### config.mk
export PLATFORM = asap7
export DESIGN_NAME = ram_access_controller_flat
export DESIGN_NICKNAME = d
export VERILOG_FILES = /design/src/rtl/ram_access_pkg.sv /design/src/rtl/memory_interface.sv /design/src/rtl/ram_access_controller_fifo.sv /design/src/rtl/ram_access_controller.sv /design/src/flat_wrapper.sv
export SDC_FILE = /design/constraint.sdc
export NUM_CORES = 1
export LEC_CHECK = 0
export ABC_AREA = 0
export BUFFER_PORTS_ARGS = -buffer_cell BUFx3_ASAP7_75t_R
export CAP_MARGIN = 20
export CORE_MARGIN = 0.75
export CORE_UTILIZATION = 50
export CORNER = WC
export DETAILED_ROUTE_END_ITERATION = 16
export PLACE_DENSITY = 0.83
export SLEW_MARGIN = 20
export SYNTH_ARGS = -nofsm -noshare
export SYNTH_HDL_FRONTEND = slang
export SYNTH_SLANG_ARGS = --single-unit
### constraint.sdc
# times in ps, capacitances in fF
create_clock -name clock -period 410 [get_ports clock]
set_input_delay 82 -clock clock [delete_from_list [all_inputs] [get_ports clock]]
set_output_delay 82 -clock clock [all_outputs]
set_load 2 [all_outputs]
### src/rtl/ram_access_pkg.sv
// Shared types for the RAM access controller: FSM state encoding and request word sizing.
package ram_access_pkg;

    typedef enum logic [1:0] {
        IDLE    = 2'd0,
        ACCESS  = 2'd1,
        RELEASE = 2'd2
    } ram_access_state_t;

    // The request word stored in the FIFO is {write, address, data}.
    function automatic int request_width(input int address_width, input int data_width);
        return 1 + address_width + data_width;
    endfunction

endpackage

### src/rtl/memory_interface.sv
// Level-held RAM protocol: enable stays high until functionComplete, then drops for a cycle.
interface MemoryInterface #(
    parameter int ADDRESS_WIDTH = 16,
    parameter int DATA_WIDTH    = 16
);
    logic [ADDRESS_WIDTH-1:0] address;
    logic [DATA_WIDTH-1:0]    dataOut;
    logic [DATA_WIDTH-1:0]    dataIn;
    logic                     readEnabled;
    logic                     writeEnabled;
    logic                     functionComplete;

    modport master (
        output address, dataOut, readEnabled, writeEnabled,
        input  dataIn, functionComplete
    );

    modport slave (
        input  address, dataOut, readEnabled, writeEnabled,
        output dataIn, functionComplete
    );
endinterface

### src/rtl/ram_access_controller_fifo.sv
// Synchronous show-ahead FIFO with occupancy counter and full/empty flags.
module request_fifo #(
    parameter int DATA_WIDTH = 8,
    parameter int FIFO_DEPTH = 4
) (
    input  logic                  clock,
    input  logic                  reset,
    input  logic                  push,
    input  logic                  pop,
    input  logic [DATA_WIDTH-1:0] writeData,
    output logic [DATA_WIDTH-1:0] readData,
    output logic                  full,
    output logic                  empty
);
    localparam int PTR_W = $clog2(FIFO_DEPTH);

    logic [DATA_WIDTH-1:0] storage [FIFO_DEPTH];
    logic [PTR_W-1:0]      writePointer;
    logic [PTR_W-1:0]      readPointer;
    logic [PTR_W:0]        count;
    logic                  doPush;
    logic                  doPop;

    assign doPush = push && !full;
    assign doPop  = pop && !empty;

    // Pointers wrap naturally because the depth is a power of two.
    always_ff @(posedge clock or negedge reset) begin
        if (!reset) begin
            writePointer <= '0;
            readPointer  <= '0;
            count        <= '0;
        end else begin
            if (doPush)
                writePointer <= writePointer + 1'b1;
            if (doPop)
                readPointer <= readPointer + 1'b1;
            case ({doPush, doPop})
                2'b10:   count <= count + 1'b1;
                2'b01:   count <= count - 1'b1;
                default: count <= count;
            endcase
        end
    end

    always_ff @(posedge clock) begin
        if (doPush)
            storage[writePointer] <= writeData;
    end

    assign readData = storage[readPointer];
    assign full     = (count == (PTR_W + 1)'(FIFO_DEPTH));
    assign empty    = (count == '0);

endmodule

### src/rtl/ram_access_controller.sv
// Converts a valid/ready request stream into the RAM's level-held enable protocol,
// one response per request in order, with range and timeout errors.
module ram_access_controller
    import ram_access_pkg::*;
#(
    parameter int ADDRESS_WIDTH  = 16,
    parameter int DATA_WIDTH     = 16,
    parameter int SIZE_IN_WORDS  = 1024,
    parameter int FIFO_DEPTH     = 4,
    parameter int TIMEOUT_CYCLES = 64
) (
    input  logic                     clock,
    input  logic                     reset,
    input  logic                     requestValid,
    output logic                     requestReady,
    input  logic                     requestWrite,
    input  logic [ADDRESS_WIDTH-1:0] requestAddress,
    input  logic [DATA_WIDTH-1:0]    requestData,
    output logic                     responseValid,
    input  logic                     responseReady,
    output logic [DATA_WIDTH-1:0]    responseData,
    output logic                     responseWrite,
    output logic                     responseError,
    MemoryInterface.master           memoryInterface
);
    localparam int REQ_W   = request_width(ADDRESS_WIDTH, DATA_WIDTH);
    localparam int TIMER_W = $clog2(TIMEOUT_CYCLES);
    localparam logic [ADDRESS_WIDTH:0] SIZE_LIMIT = (ADDRESS_WIDTH + 1)'(SIZE_IN_WORDS);
    localparam logic [TIMER_W-1:0]     TIMER_LAST = TIMER_W'(TIMEOUT_CYCLES - 1);

    typedef struct packed {
        logic                     write;
        logic [ADDRESS_WIDTH-1:0] address;
        logic [DATA_WIDTH-1:0]    data;
    } request_t;

    ram_access_state_t        state;
    ram_access_state_t        nextState;
    request_t                 pushWord;
    request_t                 head;
    logic [REQ_W-1:0]         headBits;
    logic                     fifoFull;
    logic                     fifoEmpty;
    logic                     acceptEnabled;
    logic                     popRequest;
    logic                     headInRange;
    logic                     startAccess;
    logic                     finishAccess;
    logic                     timeoutAccess;
    logic                     loadError;
    logic [TIMER_W-1:0]       timer;
    logic [ADDRESS_WIDTH-1:0] addressReg;
    logic [DATA_WIDTH-1:0]    dataOutReg;
    logic                     readEnabledReg;
    logic                     writeEnabledReg;

    // Ready stays low until the first edge after reset release.
    assign requestReady = acceptEnabled && !fifoFull;
    assign pushWord     = '{write: requestWrite, address: requestAddress, data: requestData};
    assign head         = request_t'(headBits);

    request_fifo #(
        .DATA_WIDTH (REQ_W),
        .FIFO_DEPTH (FIFO_DEPTH)
    ) requestQueue (
        .clock     (clock),
        .reset     (reset),
        .push      (requestValid && requestReady),
        .pop       (popRequest),
        .writeData (pushWord),
        .readData  (headBits),
        .full      (fifoFull),
        .empty     (fifoEmpty)
    );

    // A new request may only leave the FIFO when the single response slot is free or being freed.
    assign popRequest  = (state == IDLE || state == RELEASE) && !fifoEmpty
                         && (!responseValid || responseReady);
    assign headInRange = ({1'b0, head.address} < SIZE_LIMIT);

    always_ff @(posedge clock or negedge reset) begin
        if (!reset)
            state <= IDLE;
        else
            state <= nextState;
    end

    always_comb begin
        nextState     = state;
        startAccess   = 1'b0;
        finishAccess  = 1'b0;
        timeoutAccess = 1'b0;
        loadError     = 1'b0;
        unique case (state)
            IDLE, RELEASE: begin
                nextState = IDLE;
                if (popRequest) begin
                    if (headInRange) begin
                        nextState   = ACCESS;
                        startAccess = 1'b1;
                    end else begin
                        loadError = 1'b1;
                    end
                end
            end
            ACCESS: begin
                if (memoryInterface.functionComplete) begin
                    finishAccess = 1'b1;
                    nextState    = RELEASE;
                end else if (timer == TIMER_LAST) begin
                    timeoutAccess = 1'b1;
                    nextState     = RELEASE;
                end
            end
            default: nextState = IDLE;
        endcase
    end

    always_ff @(posedge clock or negedge reset) begin
        if (!reset) begin
            acceptEnabled   <= 1'b0;
            timer           <= '0;
            addressReg      <= '0;
            dataOutReg      <= '0;
            readEnabledReg  <= 1'b0;
            writeEnabledReg <= 1'b0;
            responseValid   <= 1'b0;
            responseData    <= '0;
            responseWrite   <= 1'b0;
            responseError   <= 1'b0;
        end else begin
            acceptEnabled <= 1'b1;
            if (responseValid && responseReady)
                responseValid <= 1'b0;
            if (startAccess) begin
                addressReg      <= head.address;
                dataOutReg      <= head.data;
                writeEnabledReg <= head.write;
                readEnabledReg  <= !head.write;
                timer           <= '0;
            end
            if (state == ACCESS)
                timer <= timer + 1'b1;
            // The write flag of the in-flight access is carried by writeEnabledReg.
            if (finishAccess || timeoutAccess) begin
                responseValid   <= 1'b1;
                responseError   <= timeoutAccess;
                responseWrite   <= writeEnabledReg;
                responseData    <= (finishAccess && !writeEnabledReg) ? memoryInterface.dataIn : '0;
                readEnabledReg  <= 1'b0;
                writeEnabledReg <= 1'b0;
            end
            if (loadError) begin
                responseValid <= 1'b1;
                responseError <= 1'b1;
                responseWrite <= head.write;
                responseData  <= '0;
            end
        end
    end

    assign memoryInterface.address      = addressReg;
    assign memoryInterface.dataOut      = dataOutReg;
    assign memoryInterface.readEnabled  = readEnabledReg;
    assign memoryInterface.writeEnabled = writeEnabledReg;

endmodule

### src/flat_wrapper.sv
// flat-port wrapper written by rule: the top's interface ports become plain ports
module ram_access_controller_flat import ram_access_pkg::*;
#(
    parameter int ADDRESS_WIDTH  = 16,
    parameter int DATA_WIDTH     = 16,
    parameter int SIZE_IN_WORDS  = 1024,
    parameter int FIFO_DEPTH     = 4,
    parameter int TIMEOUT_CYCLES = 64
)
  (clock, reset, requestValid, requestReady, requestWrite, requestAddress, requestData, responseValid, responseReady, responseData, responseWrite, responseError, memoryInterface_address, memoryInterface_dataOut, memoryInterface_readEnabled, memoryInterface_writeEnabled, memoryInterface_dataIn, memoryInterface_functionComplete);
  MemoryInterface #(.ADDRESS_WIDTH(ADDRESS_WIDTH), .DATA_WIDTH(DATA_WIDTH)) memoryInterface_i ();
  input  logic clock;
  input  logic reset;
  input  logic requestValid;
  output logic requestReady;
  input  logic requestWrite;
  input  logic [ADDRESS_WIDTH-1:0] requestAddress;
  input  logic [DATA_WIDTH-1:0] requestData;
  output logic responseValid;
  input  logic responseReady;
  output logic [DATA_WIDTH-1:0] responseData;
  output logic responseWrite;
  output logic responseError;
  output wire logic [$bits(memoryInterface_i.address)-1:0] memoryInterface_address;
  output wire logic [$bits(memoryInterface_i.dataOut)-1:0] memoryInterface_dataOut;
  output wire logic [$bits(memoryInterface_i.readEnabled)-1:0] memoryInterface_readEnabled;
  output wire logic [$bits(memoryInterface_i.writeEnabled)-1:0] memoryInterface_writeEnabled;
  input wire logic [$bits(memoryInterface_i.dataIn)-1:0] memoryInterface_dataIn;
  input wire logic [$bits(memoryInterface_i.functionComplete)-1:0] memoryInterface_functionComplete;
  assign memoryInterface_address = memoryInterface_i.address;
  assign memoryInterface_dataOut = memoryInterface_i.dataOut;
  assign memoryInterface_readEnabled = memoryInterface_i.readEnabled;
  assign memoryInterface_writeEnabled = memoryInterface_i.writeEnabled;
  assign memoryInterface_i.dataIn = memoryInterface_dataIn;
  assign memoryInterface_i.functionComplete = memoryInterface_functionComplete;
  ram_access_controller #(.ADDRESS_WIDTH(ADDRESS_WIDTH), .DATA_WIDTH(DATA_WIDTH), .SIZE_IN_WORDS(SIZE_IN_WORDS), .FIFO_DEPTH(FIFO_DEPTH), .TIMEOUT_CYCLES(TIMEOUT_CYCLES)) u_core (.clock(clock), .reset(reset), .requestValid(requestValid), .requestReady(requestReady), .requestWrite(requestWrite), .requestAddress(requestAddress), .requestData(requestData), .responseValid(responseValid), .responseReady(responseReady), .responseData(responseData), .responseWrite(responseWrite), .responseError(responseError), .memoryInterface(memoryInterface_i));
endmodule
# [Word-level counts from Yosys, hierarchy flattened]
# Memory sizes are Yosys's and may differ from the RTL's.
# Cells that the tools add are included.
[totals] ram_bits=132 out_inout_bits=54 wordCells=87 in_bits=54 regBits=69 memories=1
[classes] n_eq_ne=7 n_reduce_logical=24 n_lt_le_gt_ge=1 n_addsub=5 mux=35
[memory_table] memory="u_core.requestQueue.storage" depth=4 word_bits=33 read_ports=1 rd_clocked_by_memory_dff=0 write_ports=1 line_no="ram_access_controller_fifo.sv:17" source="logic [DATA_WIDTH-1:0] storage [FIFO_DEPTH];"
[ops] cell="16-bit two-way mux" count=3
[ops] cell="1-bit two-way mux" count=25
[ops] cell="16-bit by 11-bit < comparator with 1-bit output, second input constant" count=1
[ops] cell="6-bit two-way mux" count=2
[ops] cell="1-bit logical AND" count=8
[ops] cell="2-bit nonzero test" count=4
[ops] cell="6-bit by 1-bit adder with 6-bit output, second input constant" count=1
[ops] cell="6-bit equality test, second input constant" count=1
[ops] cell="2-bit two-way mux" count=3
[ops] cell="3-bit case mux with 2 select lines" count=1
[ops] cell="1-bit zero test" count=5
[ops] cell="2-bit by 1-bit adder with 2-bit output, second input constant" count=2
[ops] cell="2-bit by 1-bit equality test with 1-bit output, second input constant" count=2
[ops] cell="2-bit equality test, second input constant" count=2
[ops] cell="2-bit case mux with 2 select lines" count=1
[ops] cell="3-bit by 1-bit adder with 3-bit output, second input constant" count=1
[ops] cell="3-bit equality test, second input constant" count=1
[ops] cell="3-bit zero test" count=1
[ops] cell="1-bit logical OR" count=3
[ops] cell="3-bit by 2-bit != test with 1-bit output, second input constant" count=1
[ops] cell="3-bit nonzero test" count=1
[ops] cell="3-bit by 1-bit subtractor with 3-bit output, second input constant" count=1
[ops] cell="2-bit zero test" count=1
[ops] cell="2-bit OR reduction" count=1

# [Depth between registers and ports, before layout]
# Gate-level depths: netlist of run 1.
[depth] ltp_word=8 ltp_mapped=9 mapped_depth_nobuf=7

# [By module]
# Synthesis of run 1 repeated with hierarchy kept, for this count alone.
[unflattened] cells_unflattened=991 area_unflattened_um2=132.284
[by_module_without_submodules] mod="request_fifo" cells_each=729 area_each_um2=92.393 seq_area_each_um2=41.145 instances=1
[by_module_without_submodules] mod="ram_access_controller" cells_each=262 area_each_um2=39.891 seq_area_each_um2=23.503 instances=1

# [Worst setup path before layout of run 1]
# Ideal clock, no wire load.
[synth_timing] path_type="reg-to-reg" from="register u_core.requestQueue.readPointer[0]" to="register u_core.responseData[10]" required_ps=377.0 synth_period_minus_slack_ps=437.6 arrival_time_ps=404.7 n_path_buf=2 setup_ps=33.0 setup_slack_ps=-27.6 path_stages_with_launch=9 cell_sequence="DFFASRHQNx1 -> INVx3 -> AND5x1 -> OA21x2 -> OR2x2 -> AO21x2 -> BUFx6f -> AO32x1 -> BUFx3"
[synth_via] elab_chain_cells=6 elab_cells_between_ends=7 cone_classes="order compare (1); mux (4); reduce/logical (1); memory (1)"
[synth_rtl] element="start: declaration" line_no="ram_access_controller_fifo.sv:19" source="logic [PTR_W-1:0] readPointer;"
[synth_rtl] element="start signal: assignment" line_no="ram_access_controller_fifo.sv:37" source="readPointer <= readPointer + 1'b1;"
[synth_rtl] element="memory read 4 x 33 bit (*)"
[synth_rtl] element="16-bit by 11-bit < comparator with 1-bit output (*)" line_no="ram_access_controller.sv:79" source="assign headInRange = ({1'b0, head.address} < SIZE_LIMIT);"
[synth_rtl] element="1-bit two-way mux (*)" line_no="ram_access_controller.sv:98" source="if (headInRange) begin"
[synth_rtl] element="1-bit two-way mux (*)" line_no="ram_access_controller.sv:97" source="if (popRequest) begin"
[synth_rtl] element="1-bit two-way mux (*)" line_no="ram_access_controller.sv:94" source="unique case (state)"
[synth_rtl] element="16-bit two-way mux or 2-bit nonzero test (tied branches)"
[synth_rtl] element="end signal: assignment" line_no="ram_access_controller.sv:149" source="responseData <= (finishAccess && !writeEnabledReg) ? memoryInterface.dataIn : '0;"
[synth_rtl] element="end: declaration" line_no="ram_access_controller.sv:21" source="output logic [DATA_WIDTH-1:0] responseData,"
# Every way passes the cells marked *; elsewhere a longest branch is shown, timed or not.
# A chain may end at the register's enable or synchronous reset.

# [Worst setup path after layout of run 1]
[layout_timing] from="register u_core.requestQueue.readPointer[0]" to="register u_core.responseError"
[layout_via] elab_chain_cells=6 elab_cells_between_ends=7 cone_classes="order compare (1); mux (4); reduce/logical (1); memory (1)"
[layout_rtl] element="memory read 4 x 33 bit (*)"
[layout_rtl] element="16-bit by 11-bit < comparator with 1-bit output (*)" line_no="ram_access_controller.sv:79"
[layout_rtl] element="1-bit two-way mux (*)" line_no="ram_access_controller.sv:98"
[layout_rtl] element="1-bit two-way mux (*)" line_no="ram_access_controller.sv:97"
[layout_rtl] element="1-bit two-way mux (*)" line_no="ram_access_controller.sv:94"
[layout_rtl] element="1-bit two-way mux or 2-bit nonzero test (tied branches)"
[layout_rtl] element="end signal: assignment" line_no="ram_access_controller.sv:147" source="responseError <= timeoutAccess;"
[layout_rtl] element="end: declaration" line_no="ram_access_controller.sv:23" source="output logic responseError,"
# Marks and branches as above.

==> results by stage, run 1 <==
Drt:
- Summed over all layers, the routed wires come to 2.373 mm.
- Detailed routing placed a total of 1.212 mm of wire on M3.
- Dividing the detail-routed wire length by the instance count gives 1.728 µm.
- The first routing iteration left 235 violations.
- After detailed routing, the wire length on M2 is 875 µm.
- The first-pass iteration count of the detailed router is 3.
- The total M4 wirelength after detailed routing is 202 µm.
- Using the TritonRoute via totals, the vias-per-cell ratio works out to 6.484.
- The vias after detailed routing is 8902.
- The remaining antenna violation count after routing is 0.
- For this run, design rule violations remaining after detail routing come to 0.

Synth:
- The sequential share of the synthesized area is 0.5028.
- The portion of synthesized cell area occupied by the leading cell type is 0.2994.
- The basic-gate share of the synthesized area counting and, or, nand and nor cells is 0.1893.
- The commonest cells after synthesis are AO21x1, NOR2x1, DFFHQNx1.
- For this run, the number of Yosys warnings is 1.
- The synthesized area is 128.6 µm².
- Sorting the synthesized cells by area gives the leading types as DFFHQNx1, DFFASRHQNx1, AO21x1.
- Synthesis produced 934 cells.
- After synthesis, the netlist uses 34 different library cells.
- The combinational family with the most area after synthesis is compound AO/OA/AOI/OAI gates.
- Yosys instantiated no cell more often than AO21x1.
- The register bit count reported by yosys is 201.
- The dominant register cell in the synthesized netlist is DFFHQNx1.
- The fraction of the mapped netlist area in compound gates is 0.2005.
- The mean area per synthesized cell is 0.1377 µm².
- Of the total synthesized cell area, the portion taken by XOR and XNOR cells is 0.008732.
- Of the total synthesized cell area, the portion taken by full adders, half adders and majority gates is 0.
- Summed over all instances, the cell type with the most area after synthesis is DFFHQNx1.
- The share of flip-flops with an asynchronous set or reset is 0.3433.

Placed design:
- The total placed cells including tap cells is 1210.
- The post-DP HPWL is 1.564 mm.
- The number of I/O port buffers is 107.
- The global placement routability congestion is 0.5599.
- The placement-stage worst setup slack is -20.53 ps.

Setup path:
- The worst path required time is 520 ps.
- By instance count, the cell type seen most on the critical path is BUFx3.
- The dominant delay contributor by cell family on the critical path is flip-flops.
- The worst register-to-register path begins at u_core.requestQueue.readPointer[0].
- At the worst endpoint, the arrival time is 544 ps.
- The most critical setup path has its endpoint at u_core.responseError.
- The timing startpoint of the critical path is u_core.requestQueue.readPointer[0].
- On the worst path, the slowest cell contributes a delay of 111 ps.
- The category of the most critical setup path is reg2reg.
- In this run the worst path has a maximum fanout of 18.
- The worst setup slack for register-to-register paths is -25 ps.
- The count of buffering cells on the critical path with inverters included is 2.
- STA classifies the critical path endpoint as a flip-flop.
- For this design, the slowest cell found on the critical path is DFFASRHQNx1.
- The capture point of the worst reg-to-reg path is u_core.responseError.
- Measured in cells, the most critical reg-to-reg path has a length of 7.
- The number of gates on the worst path with buffers counted is 7.
- The worst setup path is launched from a flip-flop.
- The signal on the critical path passes through BUFx3 > AND5x1 > OA21x2 > OR2x2 > AO21x2 > BUFx3 > NAND2x1.

Clocking:
- The clock tree from TritonCTS is built.
- The later-pin clock latency in the skew report is 140 ps.
- In this run, CTS created clock tree buffers numbering 25.
- The clock slew at the register clock pins of the worst setup and hold paths is 24 ps.
- The tree is rooted in a BUFx4.
- CTS built an H-tree with a depth of 1.
- The number of clock sinks is 201.
- The number of buffers between clock root and the deepest sink is 3.

Die:
- The vertical extent of the die is 17.54 µm.
- The floorplan has 59 rows.
- The core region is 254.6 µm².
- The die outline area is 307.5 µm².
- The horizontal extent of the die is 17.54 µm.
- The number of top-level pins is 108.
- For this configuration, the core starts out at a cell density of 0.5049.

Run status:
- The flow ran to the end, but the final reports show violations.
- The final reports fail on negative setup slack.

Layout:
- The count of cells in the finished layout, fillers not included, comes to 1373.
- The share of the core filled with cells in the final layout is 0.6242.
- Of the cells placed in the final design, the portion with a size suffix greater than 1 is 0.3610.
- The signed area change from the synthesized netlist to the final layout is 23.62%.
- The repair_antennas step left the layout with diodes totalling 0.
- For this run, the post-layout net count is 1291.

STA:
- The post-route worst hold slack is 6.237 ps.
- The clock arrives with 10.62 ps of skew.
- Setup repair after global routing could not meet its margin everywhere.
- The minimum period implied by the final worst setup slack is 434.7 ps.
- The fmax is 2300 MHz.
- Of the available clock period, the critical path in the final layout requires 1.060.
- Measured against its own limit, the worst slew margin works out to 0.5405.
- The number of max-slew violations in the final report came to 0.
- The total negative slack for setup checks is -1010 ps.
- For the pin with the worst max-slew slack, the measured transition is 147.0 ps.
- The number of endpoints with negative hold slack in the final report is 0.
- The total setup violations reported at the end of the flow is 52.
- Setup slack on the critical path of the routed design comes to -24.69 ps.

Min path:
- In this run the worst hold path is classified as in2reg.
- The launch instance of the worst min-delay path is requestAddress[5].

GRT:
- The total overflow left after global routing is 0.
- The total track usage is 0.09208.
- The number of global-route vias before repair came to 8124.
- The pin count of the biggest net entering global routing is 55.
- The first global-routing pass estimated 3.772 mm of wire.

Pwr:
- VDD sags by at most 5910 µV.
- The static leakage is 1807 nW.
- The power density normalized to cell area is 14430 nW/µm².

Job:
- The reported max-cap violation count is 0.
## layer usage
metal / track usage / vias to the layer above / share of wire
M1: - / 3581 / -
M4: 0.01815 / 104 / 0.085
M2: 0.2120 / 4766 / 0.37
M3: 0.1968 / 451 / 0.51
M7: 0 / - / 0
M5: 0.02148 / 0 / 0.035
M6: 0 / 0 / 0
## worst reg2reg max path: cells and delay by family (launching register included)
family	cells	stage delay [ps]
DFF	1	111
AOI/OAI and AO/OA	2	107
and+or+nand+nor	3	96
buffers and inverters	2	92
## through the flow
step,total power [mW],instance area [µm²]
3_5_place_dp,1.888,143.0
2_1_floorplan,1.732,132.3
6_report,2.294,158.9
5_1_grt,2.374,158.9
4_1_cts,2.280,155.8
3_3_place_gp,1.874,143.0
## worst min-delay path by stage
stage	to	slack, ps	cells after the start
finish	u_core.requestQueue.storage[3][21]	6	3
global route	u_core.requestQueue.storage[2][26]	1	3
CTS	u_core.requestQueue.storage[2][0]	0.01	3
detailed placement	u_core.acceptEnabled	94	1
global placement	u_core.acceptEnabled	93	1
floorplan	u_core.acceptEnabled	54	0
## power breakdown
group | internal, mW | switching (mW) | leakage, nW | total (mW)
Clock | 0.222 | 0.162 | 117 | 0.384
Sequential | 0.811 | 0.140 | 555 | 0.951
Combinational | 0.537 | 0.420 | 1130 | 0.959
## layout by cell type (no fill, tap or decap), drive strengths merged
cell type	count
OA211	55
AO211	1
CKINVDC	1
OR4	1
AOI22	1
DFFASRHQN	69
NAND2	59
OR5	1
DFFHQN	132
AOI21	2
OA33	1
NOR2	136
OR2	3
AO32	16
AND4	1
XOR2	2
AND2	13
XNOR2	5
INV	125
OAI21	6
AND5	4
OA21	35
AO21	142
TIEHI	70
BUF	321
AND3	20
OR3	33
## registers in the layout (all words and copies together) (netlist names)
register                             count
u_core.acceptEnabled                     1
u_core.requestQueue.writePointer         2
u_core.memoryInterface.writeEnabled      1
u_core.responseValid                     1
u_core.memoryInterface.dataOut          16
u_core.requestQueue.count                3
u_core.responseError                     1
u_core.timer                             6
u_core.memoryInterface.readEnabled       1
u_core.requestQueue.storage            132
u_core.responseWrite                     1
u_core.state                             2
u_core.requestQueue.readPointer          2
u_core.responseData                     16
u_core.memoryInterface.address          16
## cell type report
cell class | count | area (µm²)
tap | 118 | 3.441
tie | 70 | 3.062
inverter | 122 | 5.395
timing repair buffer | 280 | 24.29
fill | 1223 | 95.69
clock buffer | 41 | 6.182
multi-input combinational | 537 | 51.41
sequential | 201 | 64.65
clock inverter | 4 | 0.5103
## kinds of logic after synthesis
kind of cell / Yosys count
other: 1
AND/OR/NAND/NOR: 270
AO/OA/AOI/OAI: 259
buffers and inverters: 196
XOR/XNOR: 7
flip-flops: 201
## what timing repair did
action / CTS / global route
endpoints found under the hold margin: 167 / 89
setup buffers: 1 / 6
endpoints found under the setup margin: 57 / 91
gates resized for setup: 5 / 8
hold buffers: 82 / 28
gates cloned: 0 / 1
pin swaps: 6 / 2
(Power assumes the default switching activity.)
==> inputs of run 2 (changes only) <==
--- a/config.mk
+++ b/config.mk
@@ -7,12 +7,12 @@
 export LEC_CHECK = 0
 export ABC_AREA = 0
 export BUFFER_PORTS_ARGS = -buffer_cell BUFx3_ASAP7_75t_R
-export CAP_MARGIN = 20
+export CAP_MARGIN = 40
 export CORE_MARGIN = 0.75
-export CORE_UTILIZATION = 50
+export CORE_UTILIZATION = 40
 export CORNER = WC
 export DETAILED_ROUTE_END_ITERATION = 16
-export PLACE_DENSITY = 0.83
+export PLACE_DENSITY = 0.71
 export SLEW_MARGIN = 20
 export SYNTH_ARGS = -nofsm -noshare
 export SYNTH_HDL_FRONTEND = slang
==> run 2 against run 1 <==
  * The flow still finishes with violations (negative setup slack)
  * Via count grew 4.3%
  * Die area grew 23%
  * Register-to-register slack is essentially flat
  * Clock-buffer cell count shrank 3
  * Sequential power grew 0.6%
  * Largest power group unchanged
  * Maximum frequency shrank 0.13%
  * First-iteration DRC count shrank 3.8%
  * Critical endpoint is now u_core.requestQueue.storage[3][28]
  * Wire length grew 18%
  * Core utilization shrank 9.6 points
  * Sequential share of layout area shrank 2.3 points
  * Hold slack gained 13 ps
  * Global-route usage shrank 1.1 points
==> results by stage, run 2 (synthesized netlist as in run 1, its figures left out) <==
STA:
- Timing would allow up to 2297 MHz.
- The number of endpoints with negative hold slack in the final report is 0.
- The minimum period implied by the final worst setup slack is 435.3 ps.
- The clock skew is 10.87 ps.
- Of the available clock period, the critical path in the final layout requires 1.062.
- Setup violations remaining at the end of the flow were counted as 168.
- The slew at the pin with the worst max-slew slack is 180.2 ps.
- Setup repair after global routing could not meet its margin everywhere.
- The tightest hold path in the finished design has a slack of 19.00 ps.
- The relative slew slack is 0.4367.
- Adding up every negative setup slack in the final design gives -2169 ps.
- Across all setup checks in the final design, the least slack found is -25.27 ps.
- The number of max-slew violations in the final report is 0.

Layout:
- The register ranked first by flip-flop count is u_core.requestQueue.storage.
- The final cell area excluding filler cells is 168.3 µm².
- The share of the core filled with cells in the final layout is 0.5284.
- After the last flow step, the layout net total stands at 1334.
- Summing all flip-flop and latch instances after layout gives 64.65 µm².
- Summing all multi-input logic gate instances after layout gives 53.28 µm².
- The number of diodes is 0.
- From synthesis to final layout, the design area changed by 30.90%.
- The fill cell total of the finished layout is 1565.
- The number of flip-flops in the largest register is 132.
- In the layout the commonest cells are BUFx2, AO21x1, DFFHQNx1.
- The non-filler instance count after layout is 1427.
- In the final layout, the share of cells above drive strength 1 is 0.3892.
- The library cell used most frequently in the layout, excluding fill and tap cells, is BUFx2.

Die:
- The starting density of the core is 0.4036.
- The total core area is 318.5 µm².
- 108 I/O pins were placed.
- The floorplan has 66 rows.
- The horizontal extent of the die is 19.43 µm.
- The die outline area is 377.4 µm².
- The vertical extent of the die is 19.43 µm.

Pwr:
- The power density normalized to cell area is 13960 nW/µm².
- The worst vdd rail ir drop is 4706 µV.
- The power consumption is 2.349 mW.
- The static leakage is 2183 nW.

Setup path:
- The endpoint kind of the worst setup timing path is a flip-flop.
- Together, buffers and inverters on the worst path number 4.
- The signal on the critical path passes through NAND2x1 > OA21x2 > BUFx3 > AND2x4 > AND3x4 > BUFx6f > BUFx6f > BUFx6f > AO21x1.
- The slowest stage of the critical path is the DFFASRHQNx1 cell.
- The category of the most critical setup path is reg2reg.
- The worst stage delay on the critical path is 107 ps.
- Tracing the worst setup path back leads to its startpoint at u_core.requestQueue.count[1].
- STA classifies the critical path startpoint as a flip-flop.
- The dominant delay contributor by cell family on the critical path is simple AND/OR/NAND/NOR gates.
- The worst path required time is 529 ps.
- The origin of the critical flop-to-flop path is u_core.requestQueue.count[1].
- In this run the worst path has a maximum fanout of 7.
- The critical path's most frequent cell is BUFx6f.
- The worst endpoint data arrival time is 555 ps.

Placed design:
- After detailed placement, the total cell area comes to 143.2 µm².
- The number of I/O port buffers is 107.
- The HPWL after detailed placement is 1.631 mm.
- Counting tap cells, the placed design contains a total of 1223 instances.
- OpenSTA, run right after detailed placement, puts the worst setup slack at -18.40 ps.
- The global placement routability congestion is 0.5473.

Clocking:
- The later-pin clock latency in the skew report is 141 ps.
- After clock tree synthesis, the clock-pin slew on the worst setup and hold paths is 23 ps.
- In this run the number of H-tree levels came out at 1.
- The number of buffers between clock root and the deepest sink is 3.
- The clock tree from TritonCTS is built.
- The tree built by TritonCTS fans out to 201 sinks.
- In this run the clock root is driven by a BUFx4.
- Counting the buffers created by CTS gives 25.

Drt:
- The total M3 wirelength after detailed routing is 1.426 mm.
- The number of remaining DRC errors is 0.
- For this block, the via count after detailed routing is 9281.
- The routed wire length is 2.805 mm.
- The violation count after the first detailed-route iteration is 226.
- Dividing the detail-routed wire length by the instance count gives 1.966 µm.
- Dividing the detail-routed via count by the number of cells gives 6.504.
- The total M4 wirelength after detailed routing is 239 µm.
- The remaining antenna violation count after routing is 0.
- The detailed router put a total of 1.051 mm of wire on M2.
- The first-pass iteration count of the detailed router is 4.

Min path:
- The tightest min-delay check is of the in2reg type.
- The launch instance of the worst min-delay path is memoryInterface_dataIn[12].

GRT:
- The total track usage is 0.08150.
- The pin count of the biggest net entering global routing is 51.
- The number of global-route vias before repair is 8429.
- The first global-routing pass estimated 4.084 mm of wire.
- After global routing the overflow that remains totals 0.

Run status:
- The flow ran to the end, but the final reports show violations.
- The final reports fail on negative setup slack.

Job:
- Max-cap violations in this run came to 0.
run 2: cell count changes in the layout (fill, tap and decap cells not counted), sizes merged:
| cell | change |
|---|---|
| AND3 | +1 |
| BUF | +36 |
| CKINVDC | -1 |
| AO21 | +2 |
| INV | +1 |
| AND2 | +1 |
run 2: what timing repair did:
action | 4_1_cts | 5_1_grt
resized for setup | 62 | 62
endpoints found under the setup margin | 137 | 195
gates cloned | 9 | 16
hold buffers | 80 | 29
pin swaps | 6 | 5
hold endpoints to repair | 172 | 112
setup buffers | 8 | 22
run 2: area by class of cell:
| type | count | share of cell area |
|---|---|---|
| clock buffers | 38 | 0.03153 |
| flip-flops and latches | 201 | 0.3841 |
| well taps | 132 | 0.02287 |
| repair buffers | 319 | 0.1935 |
| tie cells | 70 | 0.01819 |
| multi-input cells | 541 | 0.3166 |
| inverters | 122 | 0.03197 |
| clock inverters | 4 | 0.001213 |
run 2: worst min-delay path: stages:
cell	delay [ps]
BUFx2	23
BUFx3	24
BUFx2	26
AO32x1	28
run 2: power breakdown:
group          internal (mW)  switching, mW  total, mW  leakage (nW)
combinational          0.600          0.450       1.05          1530
sequential             0.811          0.146      0.957           555
clock                  0.186          0.155      0.340          96.4
run 2: path summary, 6_finish.rpt:
path | endpoint | slack (ps) | cells past startpoint
max | u_core.requestQueue.storage[3][28] | -25 | 9
max reg2reg | u_core.requestQueue.storage[3][28] | -25 | 9
min in group asynchronous | u_core.responseData[10] | 22 | 4
min reg2reg | u_core.memoryInterface.address[12] | 100 | 2
min | u_core.responseData[12] | 19 | 4
max in group asynchronous | u_core.memoryInterface.dataOut[2] | 318 | 4
run 2: layer usage:
layer	part of all wire	vias to the layer above	track usage
M7	0	-	0
M6	0	0	0
M5	0.031	0	0.02094
M4	0.085	113	0.01485
M3	0.51	497	0.1753
M2	0.37	5000	0.1837
M1	-	3671	-
